The PDK used here is IHP SG13G2 with a modified .lib file: the timing, capacitance and power values were changed, while the .lef, .gds and wire RC files are unchanged. All results below are for the modified .lib, and differ from what the original PDK gives.

<file path="src/rtl/crc32_pkg.sv">
// Shared definitions for the CRC-32 checker: FSM encoding, CRC constants,
// delay-buffer depth and a small mask helper.
package crc32_pkg;

    typedef enum logic [2:0] {
        ST_IDLE       = 3'd0,
        ST_ACCEPT     = 3'd1,
        ST_BYTE_XOR   = 3'd2,
        ST_POLY_SHIFT = 3'd3,
        ST_CHECK      = 3'd4,
        ST_DONE       = 3'd5
    } crc_state_e;

    localparam logic [31:0] CRC32_ALL_ONES = 32'hFFFF_FFFF;
    localparam logic [31:0] CRC32_POLY_STD = 32'h04C1_1DB7;
    localparam int          BUF_DEPTH      = 4;
    localparam logic [2:0]  BUF_FULL       = 3'(BUF_DEPTH);

    // All-ones when en is set, zero otherwise (Init value / final XOR mask).
    function automatic logic [31:0] crc32_mask(input logic en);
        return en ? CRC32_ALL_ONES : 32'h0000_0000;
    endfunction

endpackage

</file>
<file path="src/rtl/bit_reverser.sv">
// Purely combinational bit-order reversal: dout[i] = din[WIDTH-1-i].
module bit_reverser #(
    parameter int WIDTH = 32
) (
    input  logic [WIDTH-1:0] din,
    output logic [WIDTH-1:0] dout
);

    for (genvar i = 0; i < WIDTH; i++) begin : g_rev
        assign dout[i] = din[WIDTH-1-i];
    end

endmodule

</file>
<file path="src/rtl/crc32_bit_engine.sv">
// Bit-serial CRC-32 datapath: byte fold-in, eight single-bit polynomial
// steps tracked by a 3-bit counter, and the reflected/normal polynomial mux.
module crc32_bit_engine
    import crc32_pkg::*;
(
    input  logic        clk,
    input  logic        rst_n,
    input  logic        load,
    input  logic [31:0] init_val,
    input  logic        byte_xor,
    input  logic [7:0]  data_byte,
    input  logic        shift_en,
    input  logic        refin,
    input  logic [31:0] poly,
    output logic [31:0] crc,
    output logic        shift_last
);

    logic [31:0] poly_rev_s;
    logic [31:0] poly_eff_s;
    logic [31:0] crc_r;
    logic [31:0] crc_nxt_s;
    logic [2:0]  bit_cnt_r;

    bit_reverser #(.WIDTH(32)) u_poly_rev (
        .din  (poly),
        .dout (poly_rev_s)
    );

    // Reflected mode shifts right, so it needs the bit-reversed polynomial.
    always_comb begin
        if (refin) begin
            poly_eff_s = poly_rev_s;
        end else begin
            poly_eff_s = poly;
        end
    end

    // Next CRC value for load, byte fold-in and single-bit division step.
    always_comb begin
        crc_nxt_s = crc_r;
        if (load) begin
            crc_nxt_s = init_val;
        end else if (byte_xor) begin
            if (refin) begin
                crc_nxt_s = crc_r ^ {24'h00_0000, data_byte};
            end else begin
                crc_nxt_s = crc_r ^ {data_byte, 24'h00_0000};
            end
        end else if (shift_en) begin
            if (refin) begin
                crc_nxt_s = crc_r[0] ? ((crc_r >> 1) ^ poly_eff_s) : (crc_r >> 1);
            end else begin
                crc_nxt_s = crc_r[31] ? ((crc_r << 1) ^ poly_eff_s) : (crc_r << 1);
            end
        end else begin
            crc_nxt_s = crc_r;
        end
    end

    // CRC register and bit counter (counter wraps 7 -> 0 after each byte).
    always_ff @(posedge clk) begin
        if (!rst_n) begin
            crc_r     <= 32'h0000_0000;
            bit_cnt_r <= 3'd0;
        end else begin
            crc_r <= crc_nxt_s;
            if (load) begin
                bit_cnt_r <= 3'd0;
            end else if (shift_en) begin
                bit_cnt_r <= bit_cnt_r + 3'd1;
            end
        end
    end

    assign crc        = crc_r;
    assign shift_last = shift_en & (bit_cnt_r == 3'd7);

endmodule

</file>
<file path="src/rtl/crc32_check.sv">
// Receive-side CRC-32 checker. Bytes pass through a 4-deep delay buffer so
// the trailing 4 bytes (the transmitted CRC) never reach the CRC engine.
// Optional build macro CRC32_ERR_COUNT_EN adds err_clr / err_count[15:0].
module crc32_check
    import crc32_pkg::*;
(
    input  logic        clk,
    input  logic        rst_n,
    input  logic [7:0]  in_data,
    input  logic        in_valid,
    input  logic        in_last,
    output logic        in_ready,
    input  logic        RefIn,
    input  logic        Xor_out,
    input  logic        Init,
    input  logic [31:0] POLY_in,
    output logic        busy,
    output logic        done_pulse,
    output logic        crc_match,
    output logic        len_err,
    output logic [31:0] crc_calc,
    output logic [31:0] crc_rx
`ifdef CRC32_ERR_COUNT_EN
    ,
    input  logic        err_clr,
    output logic [15:0] err_count
`endif
);

    crc_state_e  state_r;
    crc_state_e  state_nxt_s;

    logic [7:0]  buf_r [0:BUF_DEPTH-1];
    logic [2:0]  count_r;
    logic [7:0]  pop_byte_r;
    logic        last_seen_r;

    logic        refin_r;
    logic        xorout_r;
    logic [31:0] poly_r;

    logic        in_ready_r;
    logic        busy_r;
    logic        done_pulse_r;
    logic        crc_match_r;
    logic        len_err_r;
    logic [31:0] crc_calc_r;
    logic [31:0] crc_rx_r;

    logic        hs_s;
    logic        first_s;
    logic        ready_nxt_s;
    logic        busy_nxt_s;
    logic        load_s;
    logic        xor_s;
    logic        shift_s;
    logic        check_s;
    logic        shift_last_s;
    logic [31:0] crc_s;
    logic [31:0] calc_s;
    logic [31:0] rx_s;
    logic        len_err_s;
    logic        match_s;

    // A handshake in IDLE or DONE starts a new frame.
    assign first_s = (state_r == ST_IDLE) || (state_r == ST_DONE);
    assign hs_s    = in_valid & in_ready_r;

    crc32_bit_engine u_engine (
        .clk        (clk),
        .rst_n      (rst_n),
        .load       (load_s),
        .init_val   (crc32_mask(Init)),
        .byte_xor   (xor_s),
        .data_byte  (pop_byte_r),
        .shift_en   (shift_s),
        .refin      (refin_r),
        .poly       (poly_r),
        .crc        (crc_s),
        .shift_last (shift_last_s)
    );

    // State register plus registered handshake/status outputs.
    always_ff @(posedge clk) begin
        if (!rst_n) begin
            state_r      <= ST_IDLE;
            in_ready_r   <= 1'b1;
            busy_r       <= 1'b0;
            done_pulse_r <= 1'b0;
        end else begin
            state_r      <= state_nxt_s;
            in_ready_r   <= ready_nxt_s;
            busy_r       <= busy_nxt_s;
            done_pulse_r <= check_s;
        end
    end

    // Next-state logic.
    always_comb begin
        state_nxt_s = state_r;
        case (state_r)
            ST_IDLE, ST_DONE: begin
                if (hs_s) begin
                    state_nxt_s = in_last ? ST_CHECK : ST_ACCEPT;
                end else begin
                    state_nxt_s = ST_IDLE;
                end
            end
            ST_ACCEPT: begin
                if (hs_s && (count_r == BUF_FULL)) begin
                    state_nxt_s = ST_BYTE_XOR;
                end else if (hs_s && in_last) begin
                    state_nxt_s = ST_CHECK;
                end else begin
                    state_nxt_s = ST_ACCEPT;
                end
            end
            ST_BYTE_XOR: begin
                state_nxt_s = ST_POLY_SHIFT;
            end
            ST_POLY_SHIFT: begin
                if (shift_last_s) begin
                    state_nxt_s = last_seen_r ? ST_CHECK : ST_ACCEPT;
                end else begin
                    state_nxt_s = ST_POLY_SHIFT;
                end
            end
            ST_CHECK: begin
                state_nxt_s = ST_DONE;
            end
            default: begin
                state_nxt_s = ST_IDLE;
            end
        endcase
    end

    // Output decode: registered ready/busy follow the next state; engine
    // strobes follow the current state.
    always_comb begin
        ready_nxt_s = 1'b0;
        busy_nxt_s  = 1'b0;
        case (state_nxt_s)
            ST_IDLE:       begin ready_nxt_s = 1'b1; busy_nxt_s = 1'b0; end
            ST_ACCEPT:     begin ready_nxt_s = 1'b1; busy_nxt_s = 1'b1; end
            ST_BYTE_XOR:   begin ready_nxt_s = 1'b0; busy_nxt_s = 1'b1; end
            ST_POLY_SHIFT: begin ready_nxt_s = 1'b0; busy_nxt_s = 1'b1; end
            ST_CHECK:      begin ready_nxt_s = 1'b0; busy_nxt_s = 1'b1; end
            ST_DONE:       begin ready_nxt_s = 1'b1; busy_nxt_s = 1'b0; end
            default:       begin ready_nxt_s = 1'b1; busy_nxt_s = 1'b0; end
        endcase
        load_s  = hs_s & first_s;
        xor_s   = (state_r == ST_BYTE_XOR);
        shift_s = (state_r == ST_POLY_SHIFT);
        check_s = (state_r == ST_CHECK);
    end

    // Result computation from the engine and the buffered trailer bytes.
    always_comb begin
        len_err_s = (count_r < BUF_FULL);
        calc_s    = crc_s ^ crc32_mask(xorout_r);
        if (refin_r) begin
            rx_s = {buf_r[3], buf_r[2], buf_r[1], buf_r[0]};
        end else begin
            rx_s = {buf_r[0], buf_r[1], buf_r[2], buf_r[3]};
        end
        match_s = (calc_s == rx_s) & ~len_err_s;
    end

    // Delay buffer, config latch and result registers.
    always_ff @(posedge clk) begin
        if (!rst_n) begin
            for (int i = 0; i < BUF_DEPTH; i++) begin
                buf_r[i] <= 8'h00;
            end
            count_r     <= 3'd0;
            pop_byte_r  <= 8'h00;
            last_seen_r <= 1'b0;
            refin_r     <= 1'b0;
            xorout_r    <= 1'b0;
            poly_r      <= 32'h0000_0000;
            crc_match_r <= 1'b0;
            len_err_r   <= 1'b0;
            crc_calc_r  <= 32'h0000_0000;
            crc_rx_r    <= 32'h0000_0000;
        end else begin
            if (hs_s) begin
                last_seen_r <= in_last;
                if (first_s) begin
                    buf_r[0]    <= in_data;
                    buf_r[1]    <= 8'h00;
                    buf_r[2]    <= 8'h00;
                    buf_r[3]    <= 8'h00;
                    count_r     <= 3'd1;
                    refin_r     <= RefIn;
                    xorout_r    <= Xor_out;
                    poly_r      <= POLY_in;
                    crc_match_r <= 1'b0;
                    len_err_r   <= 1'b0;
                    crc_calc_r  <= 32'h0000_0000;
                    crc_rx_r    <= 32'h0000_0000;
                end else if (count_r == BUF_FULL) begin
                    pop_byte_r <= buf_r[0];
                    buf_r[0]   <= buf_r[1];
                    buf_r[1]   <= buf_r[2];
                    buf_r[2]   <= buf_r[3];
                    buf_r[3]   <= in_data;
                end else begin
                    buf_r[count_r[1:0]] <= in_data;
                    count_r             <= count_r + 3'd1;
                end
            end
            if (check_s) begin
                crc_match_r <= match_s;
                len_err_r   <= len_err_s;
                crc_calc_r  <= calc_s;
                crc_rx_r    <= rx_s;
            end
        end
    end

`ifdef CRC32_ERR_COUNT_EN
    logic [15:0] err_count_r;

    // Saturating count of failed frames; err_clr takes priority.
    always_ff @(posedge clk) begin
        if (!rst_n) begin
            err_count_r <= 16'h0000;
        end else if (err_clr) begin
            err_count_r <= 16'h0000;
        end else if (check_s && !match_s && (err_count_r != 16'hFFFF)) begin
            err_count_r <= err_count_r + 16'h0001;
        end
    end

    assign err_count = err_count_r;
`endif

    assign in_ready   = in_ready_r;
    assign busy       = busy_r;
    assign done_pulse = done_pulse_r;
    assign crc_match  = crc_match_r;
    assign len_err    = len_err_r;
    assign crc_calc   = crc_calc_r;
    assign crc_rx     = crc_rx_r;

endmodule

</file>
<file path="config.mk">
export PLATFORM = ihp-sg13g2
export DESIGN_NAME = crc32_check
export DESIGN_NICKNAME = d
export VERILOG_FILES = /design/src/rtl/crc32_pkg.sv /design/src/rtl/bit_reverser.sv /design/src/rtl/crc32_bit_engine.sv /design/src/rtl/crc32_check.sv
export SDC_FILE = /design/constraint.sdc
export NUM_CORES = 1
export LEC_CHECK = 0
export ABC_AREA = 1
export BUFFER_PORTS_ARGS = -buffer_cell sg13g2_buf_1
export CORE_MARGIN = 22
export CORE_UTILIZATION = 55
export CTS_BUF_LIST = sg13g2_buf_8
export DETAILED_ROUTE_END_ITERATION = 6
export LIB_FILES = /design/modified/sg13g2_stdcell_typ_1p20V_25C.lib
export PLACE_DENSITY = 0.9
export SYNTH_ARGS = -nofsm -noshare
export SYNTH_HDL_FRONTEND = slang
export SYNTH_SLANG_ARGS = --single-unit
</file>
<file path="constraint.sdc">
create_clock -name clk -period 0.8 [get_ports clk]
set_input_delay 0.2 -clock clk [delete_from_list [all_inputs] [get_ports clk]]
set_output_delay 0.2 -clock clk [all_outputs]
set_load 0.03 [all_outputs]
</file>
<file path="ihp-sg13g2_excerpts/config.mk">
# Some lines of ihp-sg13g2/config.mk
# A value set with ?= is a default, which the design's own settings replace.
export DONT_USE_CELLS += \
sg13g2_lgcp_1 \
sg13g2_sighold \
sg13g2_slgcp_1 \
sg13g2_dfrbp_2
export IO_PLACER_V ?= Metal2
export IO_PLACER_H ?= Metal3
export MIN_ROUTING_LAYER    ?= Metal2
export MAX_ROUTING_LAYER    ?= Metal5
</file>
<file path="ihp-sg13g2_excerpts/tech.lef">
# Some lines of ihp-sg13g2/lef/sg13g2_tech.lef
LAYER Metal1
  TYPE ROUTING ;
  DIRECTION HORIZONTAL ;
  PITCH 0.42 ;
  WIDTH 0.16 ;
END Metal1
LAYER Metal2
  TYPE ROUTING ;
  DIRECTION VERTICAL ;
  PITCH 0.48 ;
  WIDTH 0.20 ;
END Metal2
LAYER Metal3
  TYPE ROUTING ;
  DIRECTION HORIZONTAL ;
  PITCH 0.42 ;
  WIDTH 0.20 ;
END Metal3
LAYER Metal4
  TYPE ROUTING ;
  DIRECTION VERTICAL ;
  PITCH 0.48 ;
  WIDTH 0.20 ;
END Metal4
LAYER Metal5
  TYPE ROUTING ;
  DIRECTION HORIZONTAL ;
  PITCH 0.42 ;
  WIDTH 0.20 ;
END Metal5
# Some lines of ihp-sg13g2/lef/sg13g2_stdcell.lef
SITE CoreSite
  CLASS CORE ;
  SIZE 0.48 BY 3.78 ;
END CoreSite
</file>
<file path="ihp-sg13g2_excerpts/setRC.tcl">
# Some lines of ihp-sg13g2/setRC.tcl
# kohm/um and pF/um, for estimates until the routed wires are extracted.
set_layer_rc -layer Metal2 -resistance 2.53519E-03 -capacitance 1.69121E-04
set_layer_rc -layer Metal3 -resistance 1.54329E-03 -capacitance 1.82832E-04
set_layer_rc -layer Metal4 -resistance 6.31424E-04 -capacitance 1.66454E-04
set_layer_rc -layer Metal5 -resistance 6.84051E-04 -capacitance 8.57431E-05
set_wire_rc -signal -resistance 2.07259E-03 -capacitance 1.73072E-04
set_wire_rc -clock -resistance 2.48603E-03 -capacitance 1.44812E-04
</file>
<file path="ihp-sg13g2_excerpts/modified/cells.lib">
/* Modified .lib (not the original IHP SG13G2 values) */
/* Excerpt of the modified library that the flow read. It holds, for a selection of cell families,
   the type with the most total area after synthesis. Some cells of the worst setup path after
   layout are included. Some of that path's arcs have their delay table, with only the index points
   near the path's slews and loads. Further tables are examples, with their first few index points
   only. Everything else is left out. */
/* /design/modified/sg13g2_stdcell_typ_1p20V_25C.lib (modified) */
library (sg13g2_stdcell_typ_1p20V_25C) {
  delay_model : table_lookup;
  capacitive_load_unit (1,pf);
  leakage_power_unit : "1pW";
  time_unit : "1ns";
  voltage_unit : "1V";
  nom_voltage : 1.2;
  power_lut_template (POWER_7x7ds1) {
    variable_1 : input_transition_time;
    variable_2 : total_output_net_capacitance;
  }
  lu_table_template (TIMING_DELAY_7x7ds1) {
    variable_1 : input_net_transition;
    variable_2 : total_output_net_capacitance;
  }
  power_lut_template (passive_POWER_7x1ds1) {
    variable_1 : input_transition_time;
  }
  cell (sg13g2_a21oi_1) {
    area : 9.072;
    cell_leakage_power : 230.099;
    pin (Y) {
      direction : "output";
      function : "!((A1*A2)+B1)";
      timing () {
        related_pin : "A1";
        timing_sense : negative_unate;
        timing_type : combinational;
        cell_rise (TIMING_DELAY_7x7ds1) {
          index_1 ("0.0186, 0.0966, 0.174");
          index_2 ("0.001, 0.0234, 0.039");
          values ( \
            "0.0370591, 0.141175, 0.212301", \
            "0.0573918, 0.166818, 0.238279", \
            "0.0685219, 0.188377, 0.260747" \
          );
        }
      }
    }
    pin (A1) {
      direction : "input";
      capacitance : 0.00328517;
    }
    pin (A2) {
      direction : "input";
      capacitance : 0.00332394;
    }
    pin (B1) {
      direction : "input";
      capacitance : 0.00313734;
    }
  }
  cell (sg13g2_and2_1) {
    area : 9.072;
    cell_leakage_power : 266.963;
    pin (X) {
      direction : "output";
      function : "(A*B)";
    }
    pin (A) {
      direction : "input";
      capacitance : 0.00320363;
    }
    pin (B) {
      direction : "input";
      capacitance : 0.00319551;
    }
  }
  cell (sg13g2_and2_2) {
    area : 10.8864;
    pin (X) {
      direction : "output";
      function : "(A*B)";
      timing () {
        related_pin : "B";
        timing_sense : positive_unate;
        timing_type : combinational;
        cell_fall (TIMING_DELAY_7x7ds1) {
          index_1 ("0.0186, 0.0966");
          index_2 ("0.001, 0.0468, 0.078");
          values ( \
            "0.0409733, 0.0765441, 0.0960894", \
            "0.0627803, 0.0988284, 0.118394" \
          );
        }
      }
    }
    pin (A) {
      direction : "input";
      capacitance : 0.00319869;
    }
    pin (B) {
      direction : "input";
      capacitance : 0.00321706;
    }
  }
  cell (sg13g2_buf_1) {
    area : 7.2576;
    pin (X) {
      direction : "output";
      function : "A";
      timing () {
        related_pin : "A";
        timing_sense : positive_unate;
        timing_type : combinational;
        cell_rise (TIMING_DELAY_7x7ds1) {
          index_1 ("0.0966, 0.174");
          index_2 ("0.001, 0.0234, 0.039");
          values ( \
            "0.0555928, 0.0999828, 0.129226", \
            "0.069538, 0.114422, 0.14361" \
          );
        }
      }
    }
    pin (A) {
      direction : "input";
      capacitance : 0.00251236;
    }
  }
  cell (sg13g2_buf_2) {
    area : 9.072;
    cell_leakage_power : 299.549;
    pin (X) {
      direction : "output";
      function : "A";
    }
    pin (A) {
      direction : "input";
      capacitance : 0.00290738;
    }
  }
  cell (sg13g2_dfrbpq_1) {
    area : 48.9888;
    cell_leakage_power : 781.089;
    pin (Q) {
      direction : "output";
      function : "IQ";
    }
    pin (CLK) {
      direction : "input";
      capacitance : 0.00365598;
      internal_power () {
        rise_power (passive_POWER_7x1ds1) {
          index_1 ("0.0186, 0.0966");
          values ( \
            "0.0131457, 0.012686" \
          );
        }
      }
    }
    pin (D) {
      direction : "input";
      capacitance : 0.0018739;
    }
    pin (RESET_B) {
      direction : "input";
      capacitance : 0.00671439;
    }
    ff (IQ,IQN) {
      clear : "RESET_B'";
      clocked_on : "CLK";
      next_state : "D";
    }
  }
  cell (sg13g2_dfrbpq_2) {
    area : 50.8032;
    pin (Q) {
      direction : "output";
      function : "IQ";
      timing () {
        related_pin : "CLK";
        timing_sense : non_unate;
        timing_type : rising_edge;
        cell_rise (TIMING_DELAY_7x7ds1) {
          index_1 ("0.0186, 0.0966, 0.174");
          index_2 ("0.001, 0.0468");
          values ( \
            "0.15743, 0.22489", \
            "0.192726, 0.260178", \
            "0.216872, 0.284309" \
          );
        }
      }
    }
    pin (CLK) {
      direction : "input";
      capacitance : 0.00366836;
    }
    pin (D) {
      direction : "input";
      capacitance : 0.00187873;
    }
    pin (RESET_B) {
      direction : "input";
      capacitance : 0.00677255;
    }
    ff (IQ,IQN) {
      clear : "RESET_B'";
      clocked_on : "CLK";
      next_state : "D";
    }
  }
  cell (sg13g2_inv_1) {
    area : 5.4432;
    cell_leakage_power : 82.5342;
    pin (Y) {
      direction : "output";
      function : "!(A)";
    }
    pin (A) {
      direction : "input";
      capacitance : 0.00326889;
    }
  }
  cell (sg13g2_inv_2) {
    area : 7.2576;
    pin (Y) {
      direction : "output";
      function : "!(A)";
      timing () {
        related_pin : "A";
        timing_sense : negative_unate;
        timing_type : combinational;
        cell_fall (TIMING_DELAY_7x7ds1) {
          index_1 ("0.0186, 0.0966");
          index_2 ("0.001, 0.0468");
          values ( \
            "0.0119389, 0.0494502", \
            "0.0236105, 0.0809018" \
          );
        }
      }
    }
    pin (A) {
      direction : "input";
      capacitance : 0.00646936;
    }
  }
  cell (sg13g2_nand2_1) {
    area : 7.2576;
    cell_leakage_power : 88.5577;
    pin (Y) {
      direction : "output";
      function : "!(A*B)";
      internal_power () {
        related_pin : "B";
        rise_power (POWER_7x7ds1) {
          index_1 ("0.0186, 0.0966, 0.174");
          index_2 ("0.001, 0.0234, 0.039");
          values ( \
            "0.00186061, 0.00200133, 0.00197779", \
            "0.0017151, 0.00187149, 0.00187645", \
            "0.00182606, 0.00181267, 0.00184806" \
          );
        }
      }
    }
    pin (A) {
      direction : "input";
      capacitance : 0.00323224;
    }
    pin (B) {
      direction : "input";
      capacitance : 0.00333549;
    }
  }
  cell (sg13g2_nand2_2) {
    area : 10.8864;
    pin (Y) {
      direction : "output";
      function : "!(A*B)";
      timing () {
        related_pin : "A";
        timing_sense : negative_unate;
        timing_type : combinational;
        cell_fall (TIMING_DELAY_7x7ds1) {
          index_1 ("0.0186, 0.0966");
          index_2 ("0.001, 0.0468");
          values ( \
            "0.0163778, 0.0758073", \
            "0.0287119, 0.100232" \
          );
        }
      }
    }
    pin (A) {
      direction : "input";
      capacitance : 0.00626261;
    }
    pin (B) {
      direction : "input";
      capacitance : 0.00639871;
    }
  }
  cell (sg13g2_nor2_1) {
    area : 7.2576;
    cell_leakage_power : 110.288;
    pin (Y) {
      direction : "output";
      function : "!(A+B)";
    }
    pin (A) {
      direction : "input";
      capacitance : 0.00285824;
    }
    pin (B) {
      direction : "input";
      capacitance : 0.00274392;
    }
  }
  cell (sg13g2_nor3_2) {
    area : 16.3296;
    pin (Y) {
      direction : "output";
      function : "!(A+B+C)";
      timing () {
        related_pin : "B";
        timing_sense : negative_unate;
        timing_type : combinational;
        cell_rise (TIMING_DELAY_7x7ds1) {
          index_1 ("0.0186, 0.0966, 0.174");
          index_2 ("0.001, 0.0468, 0.078");
          values ( \
            "0.0414064, 0.172413, 0.260253", \
            "0.0571159, 0.191032, 0.279219", \
            "0.0664352, 0.207792, 0.296147" \
          );
        }
      }
    }
    pin (A) {
      direction : "input";
      capacitance : 0.00541411;
    }
    pin (B) {
      direction : "input";
      capacitance : 0.00540669;
    }
    pin (C) {
      direction : "input";
      capacitance : 0.00523754;
    }
  }
  cell (sg13g2_o21ai_1) {
    area : 9.072;
    cell_leakage_power : 148.169;
    pin (Y) {
      direction : "output";
      function : "!((A1+A2)*B1)";
      timing () {
        related_pin : "A1";
        timing_sense : negative_unate;
        timing_type : combinational;
        cell_rise (TIMING_DELAY_7x7ds1) {
          index_1 ("0.0186, 0.0966");
          index_2 ("0.001, 0.0234");
          values ( \
            "0.05481, 0.183374", \
            "0.0781856, 0.209946" \
          );
        }
      }
      internal_power () {
        related_pin : "B1";
        rise_power (POWER_7x7ds1) {
          index_1 ("0.0186, 0.0966");
          index_2 ("0.001, 0.0234");
          values ( \
            "0.00188149, 0.00245205", \
            "0.0017111, 0.00218983" \
          );
        }
      }
    }
    pin (A1) {
      direction : "input";
      capacitance : 0.00360756;
    }
    pin (A2) {
      direction : "input";
      capacitance : 0.00357444;
    }
    pin (B1) {
      direction : "input";
      capacitance : 0.0034343;
    }
  }
  cell (sg13g2_tiehi) {
    area : 7.2576;
    cell_leakage_power : 94.0671;
    pin (L_HI) {
      direction : "output";
      function : "1";
    }
  }
  cell (sg13g2_xnor2_1) {
    area : 14.5152;
    cell_leakage_power : 405.115;
    pin (Y) {
      direction : "output";
      function : "!(A^B)";
      timing () {
        related_pin : "A";
        timing_sense : non_unate;
        timing_type : combinational;
        cell_rise (TIMING_DELAY_7x7ds1) {
          index_1 ("0.0186, 0.0966");
          index_2 ("0.001, 0.0234, 0.039");
          values ( \
            "0.0571159, 0.195736, 0.290164", \
            "0.0860347, 0.229512, 0.324323" \
          );
        }
      }
    }
    pin (A) {
      direction : "input";
      capacitance : 0.00702724;
    }
    pin (B) {
      direction : "input";
      capacitance : 0.00636039;
    }
  }
}
</file>
Results with the modified .lib:
### Word level (Yosys, flattened, before mapping)

Memories as Yosys holds them, arrays and structs flattened.
Index checks and enable logic that the tools add are counted.

| word-level totals | value |
|---|---|
| output and inout port bits | 69 |
| input port bits | 47 |
| register bits | 153 |
| memories kept | 1 |
| logic and storage cells | 125 |
| memory bits (writable) | 32 |

| cells by class | value |
|---|---|
| bitwise operators | 20 |
| muxes and demuxes | 56 |
| reductions and logical operators | 16 |
| eq/ne operators | 13 |
| add/sub/neg operators | 2 |
| $lt $le $gt $ge | 1 |

Memory list:

| memory | words | width | read ports | clocked after Yosys merged registers in | wr ports | RTL line | source |
|---|---|---|---|---|---|---|---|
| buf_r | 4 | 8 | 4 | 0 | 4 | crc32_check.sv:33 | `logic [7:0] buf_r [0:BUF_DEPTH-1];` |

Operator list:

| kind | count |
|---|---|
| 2-to-1 mux 32 bit | 15 |
| XOR 32 bit | 3 |
| 2-to-1 mux 8 bit | 9 |
| == test 32 bit | 1 |
| XOR 31 x 32 -> 32 bit | 1 |
| XOR 32 x 8 -> 32 bit | 1 |
| 2-to-1 mux 3 bit | 8 |
| 2-to-1 mux 1 bit | 22 |
| == test 3 bit (second input constant) | 5 |
| one-hot mux 3 bit (5 select lines) | 1 |
| == test 3 x 2 -> 1 bit (second input constant) | 4 |
| OR 1 bit | 8 |
| OR reduction 8 bit | 1 |
| adder 3 x 1 -> 3 bit (second input constant) | 2 |
| == test 3 x 1 -> 1 bit (second input constant) | 2 |
| AND reduction 2 bit | 3 |
| AND 1 bit | 4 |
| nonzero test 2 bit | 2 |
| OR reduction 2 bit | 2 |
| OR reduction 4 bit | 1 |
| zero test 3 bit | 1 |
| less-than comparator 3 bit (second input constant) | 1 |
| NOT 1 bit | 3 |
| AND reduction 3 bit | 1 |
| 6 further kinds | 7 |

### Longest topological paths before layout

| logic depth | value |
|---|---|
| depth in word-level cells | 9 |
| gate-level depth with buffers | 13 |
| gate-level depth less buffers | 12 |

### Modules after synthesis

A second synthesis with hierarchy kept.

| second synthesis, totals | value |
|---|---|
| cells, all modules | 1808 |
| area total of the unflattened synthesis | 21915.0 µm² |

Modules (own cells, without submodules):

| module | instances | area each (µm²) | sequential area each (µm²) | cells an instance |
|---|---|---|---|---|
| crc32_check | 1 | 14474.2 | 7348.3 | 1064 |
| crc32_bit_engine | 1 | 7208.6 | 1714.6 | 712 |
| bit_reverser | 1 | 232.2 | 0.0 | 32 |

### Worst setup path after synthesis

Ideal clock, no wire load.

| path | value |
|---|---|
| kind | register to register |
| start | register in_ready_r (netlist: in_ready) |
| end | memory buf_r[2][1] |
| data arrival time | 0.742 ns |
| period minus slack after synthesis | 0.854 ns |
| stages on the path, launching flop included | 13 |
| required time | 0.688 ns |
| slack | -0.054 ns |
| path buffers | 2 |
| setup time | 0.112 ns |
| cell sequence | dfrbpq_1 > nand2_1 > inv_4 > nand2_2 > inv_2 > nand2_2 > nor2_2 > buf_8 > nor2_2 > nor2b_1 > buf_8 > nand2_2 > nand3_1 |

RTL lines:

| item | RTL line | source |
|---|---|---|
| from (decl) | crc32_check.sv:42 | `logic in_ready_r;` |
| from (signal assigned) | crc32_check.sv:92 | `in_ready_r <= ready_nxt_s;` |
| to (decl) | crc32_check.sv:33 |  |

### Use of the excerpt's cells after synthesis

Instances and area:

| cell | count | area of all instances (µm²) |
|---|---|---|
| dfrbpq_1 | 185 | 9062.9 |
| nand2_1 | 542 | 3933.6 |
| o21ai_1 | 137 | 1242.9 |
| nor2_1 | 138 | 1001.5 |
| xnor2_1 | 57 | 827.4 |
| inv_1 | 119 | 647.7 |
| buf_2 | 42 | 381.0 |
| a21oi_1 | 39 | 353.8 |
| buf_1 | 40 | 290.3 |
| nand2_2 | 18 | 196.0 |
| and2_1 | 8 | 72.6 |
| inv_2 | 10 | 72.6 |
| nor3_2 | 1 | 16.3 |
| tiehi | 1 | 7.3 |
| types not in the excerpt (14) | 193 | 1967.8 |
| total | 1530 | 20073.7 |

### Worst setup path after layout, arc by arc

Loads are pin plus wire capacitance. Wire resistance can move a delay away from a plain table lookup.

| start of the path | value |
|---|---|
| kind | register to register |
| clock arrival at the launching flip-flop | 0.1997 ns |

Arc by arc:

| cell | pins | transitions | wire delay to the input (ns) | slew at the input (ns) | load (pF) | cell delay (ns) |
|---|---|---|---|---|---|---|
| dfrbpq_2 | CLK -> Q | rise -> rise | 0.0000 | 0.0200 | 0.0220 | 0.1888 |
| inv_2 | A -> Y | rise -> fall | 0.0002 | 0.0531 | 0.0155 | 0.0316 |
| nand3_1 | C -> Y | fall -> rise | 0.0002 | 0.0239 | 0.0071 | 0.0303 |
| nand2_2 | A -> Y | rise -> fall | 0.0000 | 0.0284 | 0.0175 | 0.0397 |
| buf_2 | A -> X | fall -> fall | 0.0003 | 0.0372 | 0.0095 | 0.0543 |
| nor3_2 | B -> Y | fall -> rise | 0.0002 | 0.0186 | 0.0251 | 0.1101 |
| buf_1 | A -> X | rise -> rise | 0.0006 | 0.1193 | 0.0072 | 0.0720 |
| nand3_1 | A -> Y | rise -> fall | 0.0001 | 0.0276 | 0.0087 | 0.0554 |
| and2_2 | B -> X | fall -> fall | 0.0001 | 0.0562 | 0.0575 | 0.0928 |
| nand2_1 | A -> Y | fall -> rise | 0.0012 | 0.0546 | 0.0052 | 0.0273 |
| nand3_1 | A -> Y | rise -> fall | 0.0000 | 0.0280 | 0.0051 | 0.0427 |

| at the end point | value |
|---|---|
| data arrival time | 0.9477 ns |
| required time | 0.8885 ns |
| slack | -0.0592 ns |

Results with the modified .lib:
==> metrics.csv <==
stage,metric,value,unit
logic_synthesis,post-synthesis simple-gate area fraction,32.9,%
logic_synthesis,post-synthesis compound-gate area fraction,9.33,%
sta,Slew headroom,92.8,%
clock_tree,clock sink count,185,
route,DR WL/cell,25.8,um
pwr,Switching Power,8.21,mW
setup_path,crit-path max FO,8,
worst_hold_path,worst hold path type,in -> reg,
final_layout,area delta synth->final,32.5,%
floorplan,core area,36000,um2
place,hpwl dp,40200,um
floorplan,Rows,50,
grt,largest net degree at the start of global routing,17,
final_layout,n_diodes,0,
grt,GR Layer Usage Metal3,17.9,%
pwr,sw frac,25.0,%
floorplan,Vert. Die Dim,235,um
sta,max-fanout violation count,1,
pwr,leakage,1260,nW
floorplan,Die W,235,um
sta,clk_skew,11.0,ps
sta,unrepaired setup endpoints after global routing,yes,
logic_synthesis,"Avg Cell Area, Syn",13.1,um2
grt,vias in the first global route,11500,
setup_path,critical path cell sequence,"inv_2, nand3_1, nand2_2, buf_2, nor3_2, buf_1, nand3_1, and2_2, nand2_1, nand3_1",
logic_synthesis,most frequent cell after synthesis,nand2_1,
logic_synthesis,YS warnings,1,
sta,maximum clock frequency,1.16,GHz
place,IO Port Bufs,115,
logic_synthesis,post-synth top area cell,dfrbpq_1,
setup_path,most frequent cell on the critical path,nand3_1,
pwr,register share of total power,51.0,%
route,via/cell ratio,5.93,
sta,slew at the pin with the worst max-slew slack,180,ps
logic_synthesis,largest family of logic cells by synthesized area,simple AND/OR/NAND/NOR gates,
outcome,failing checks,"max-fanout violations, negative setup slack",
route,vias,12500,
sta,Final Hold Fails,0,
sta,Setup Viol. Count Final,107,
floorplan,Die ar.,55200,um2
route,DRC Markers,0,
route,DR iter-0 viols,1088,
sta,setup_tns,-2790,ps
grt,total congestion overflow,0,
grt,GR Util All Layers,12.4,%
logic_synthesis,Synth cell types,28,
pwr,clock group share of total power,26.1,%
setup_path,CP required,890,ps
route,post-route ant nets,0,
clock_tree,"Clk pin slew, worst setup/hold paths",20,ps
pwr,Pwr per Cell Area,1230,nW/um2
logic_synthesis,Post-synth top flop,dfrbpq_1,
logic_synthesis,list of most frequent post-synthesis cells,"542 x nand2_1, 185 x dfrbpq_1, 138 x nor2_1, 137 x o21ai_1, 119 x inv_1",
clock_tree,clock buffer count from CTS,49,
setup_path,critical path startpoint category,register,
setup_path,crit path kind,reg -> reg,
clock_tree,CTS H-Tree Depth,5,
floorplan,Tapcells,0,
clock_tree,"Clk Latency, worst-skew pair",210,ps
grt,first-pass GRT wire length,79800,um
logic_synthesis,Yosys reg bits,185,
setup_path,Worst setup EP type,register,
pwr,Worst VDD drop,45.6,mV
final_layout,final layout net count,2147,
grt,Metal2 usage,32.4,%
pwr,Logic pwr share,22.9,%
sta,fin crit period,859,ps
setup_path,Worst path slowest cell,dfrbpq_2,
sta,Final Hold Slack,114,ps
sta,final worst slack,-59.2,ps
clock_tree,Max clock buf depth,3,
pwr,internal power,24.6,mW
clock_tree,CTS root buf,buf_8,
job,Max Cap Violations,0,
logic_synthesis,synth top area cells,"dfrbpq_1 45%, nand2_1 20%, o21ai_1 6.2%",
sta,Final period util,107,%
logic_synthesis,Synth Cell Area,20100,um2
route,DRT Pass-1 Iters,5,
floorplan,I/O pins,116,
logic_synthesis,mux contribution to synthesized area,0,%
grt,grt peak-use layer,Metal2,
logic_synthesis,register area share after synthesis,45.1,%
grt,Metal4 usage,1.28,%
sta,Max Slew Vio Count,0,
logic_synthesis,xor/xnor share of the synthesized area,4.77,%
final_layout,Fillers,1477,
setup_path,critical path arrival,950,ps
logic_synthesis,fraction of synthesized cell area taken by the top area cell type,45.1,%
outcome,outcome,"finished, violations left",
route,final wirelength,54300,um
clock_tree,CTS tree,built,
logic_synthesis,synthesized netlist cell count,1530,
setup_path,CP max stage delay,190,ps
final_layout,share of layout cells above drive strength 1,15.7,%
grt,initial antenna violation count,0,
floorplan,Initial Utilization,55.7,%
place,routability congestion estimate,0.567,
## worst paths after layout
check	slack, ps	depth (start not counted)	start	endpoint
min	110	3	POLY_in[15]	poly_r[15]
max	-60	10	state_r[2]	buf_r[0][6]
max reg2reg	-60	10	state_r[2]	buf_r[0][6]
min reg2reg	250	2	crc_rx[10]	crc_rx[10]
## metal layers
layer	vias up	wire, um	part of all wire [%]
Metal5	-	89	0.16
Metal4	15	6550	12
Metal3	933	21500	40
Metal2	5638	26200	48
Metal1	5893	-	-
## kinds of logic after synthesis
| kind of cell | count (synthesis) |
|---|---|
| AOI/OAI and AO/OA | 201 |
| xor gates and xnor gates | 66 |
| buffers and inverters | 223 |
| DFF | 185 |
| other | 1 |
| and+or+nand+nor | 854 |
## cell type report
type | instances | area [um2] | share of cell area, %
clock buffers | 49 | 1160 | 4.34
clock inverters | 8 | 43.5 | 0.164
inverters | 132 | 773 | 2.91
multi-input cells | 1121 | 9890 | 37.2
flip-flops and latches | 185 | 9080 | 34.1
tie cells | 185 | 1340 | 5.05
repair buffers | 426 | 4320 | 16.3
## power groups by stage
stage	logic, mW	clock network, mW	registers (mW)
2_1_floorplan	3.60	0	16.7
3_5_place_dp	6.07	0	16.8
3_3_place_gp	5.88	0	16.8
6_report	7.51	8.59	16.7
4_1_cts	6.60	8.52	16.7
5_1_grt	8.04	8.98	16.8
## cell usage in the layout, fill, tap and decap left out, types with 21 or more instances in the layout
cell type and count:
nor2_2 37, dfrbpq_1 178, nand2_2 77, buf_1 308, nand2_1 483, buf_2 37, nand2b_1 21, xnor2_1 57
o21ai_1 137, a21oi_1 31, inv_1 122, a22oi_1 23, buf_4 27, nor2_1 108, tiehi 185, buf_8 99
nand3_1 78
## metrics by stage
stage / std cells / worst slack, ps / utilization (%) / instance area (um2) / total power, mW
after detailed placement: 2010 / -129 / 66.7 / 24000 / 22.9
after CTS: 2085 / -21.7 / 71.5 / 25800 / 31.8
final: 2106 / -59.2 / 73.9 / 26600 / 32.8
after global placement: 2009 / -58.0 / 66.7 / 24000 / 22.6
after global routing: 2106 / -115 / 73.9 / 26600 / 33.8
after floorplan: 1714 / 17.1 / - / 21400 / 20.3
## state kept, by name, summed over array words and instances, names as in the netlist
register,flops
buf_r,32
busy,1
count_r,3
crc_calc,32
crc_match,1
crc_rx,32
done_pulse,1
in_ready,1
last_seen_r,1
len_err,1
poly_r,32
pop_byte_r,8
refin_r,1
state_r,3
u_engine.bit_cnt_r,3
u_engine.crc,32
xorout_r,1
## what timing repair did
item                                    4_1_cts  5_1_grt
endpoints found under the setup margin      151      174
hold buffers                                  0        0
resized for setup                            68      146
pin swaps                                    10       27
gates cloned                                  0        0
setup buffers                                18       24
## worst max-delay path, delay by kind of cell, from the launching register on
family | cells | cell delay, ps
buffers and inverters | 3 | 150
and+or+nand+nor | 7 | 400
DFF | 1 | 190
Power figures use the tool's default switching activity.
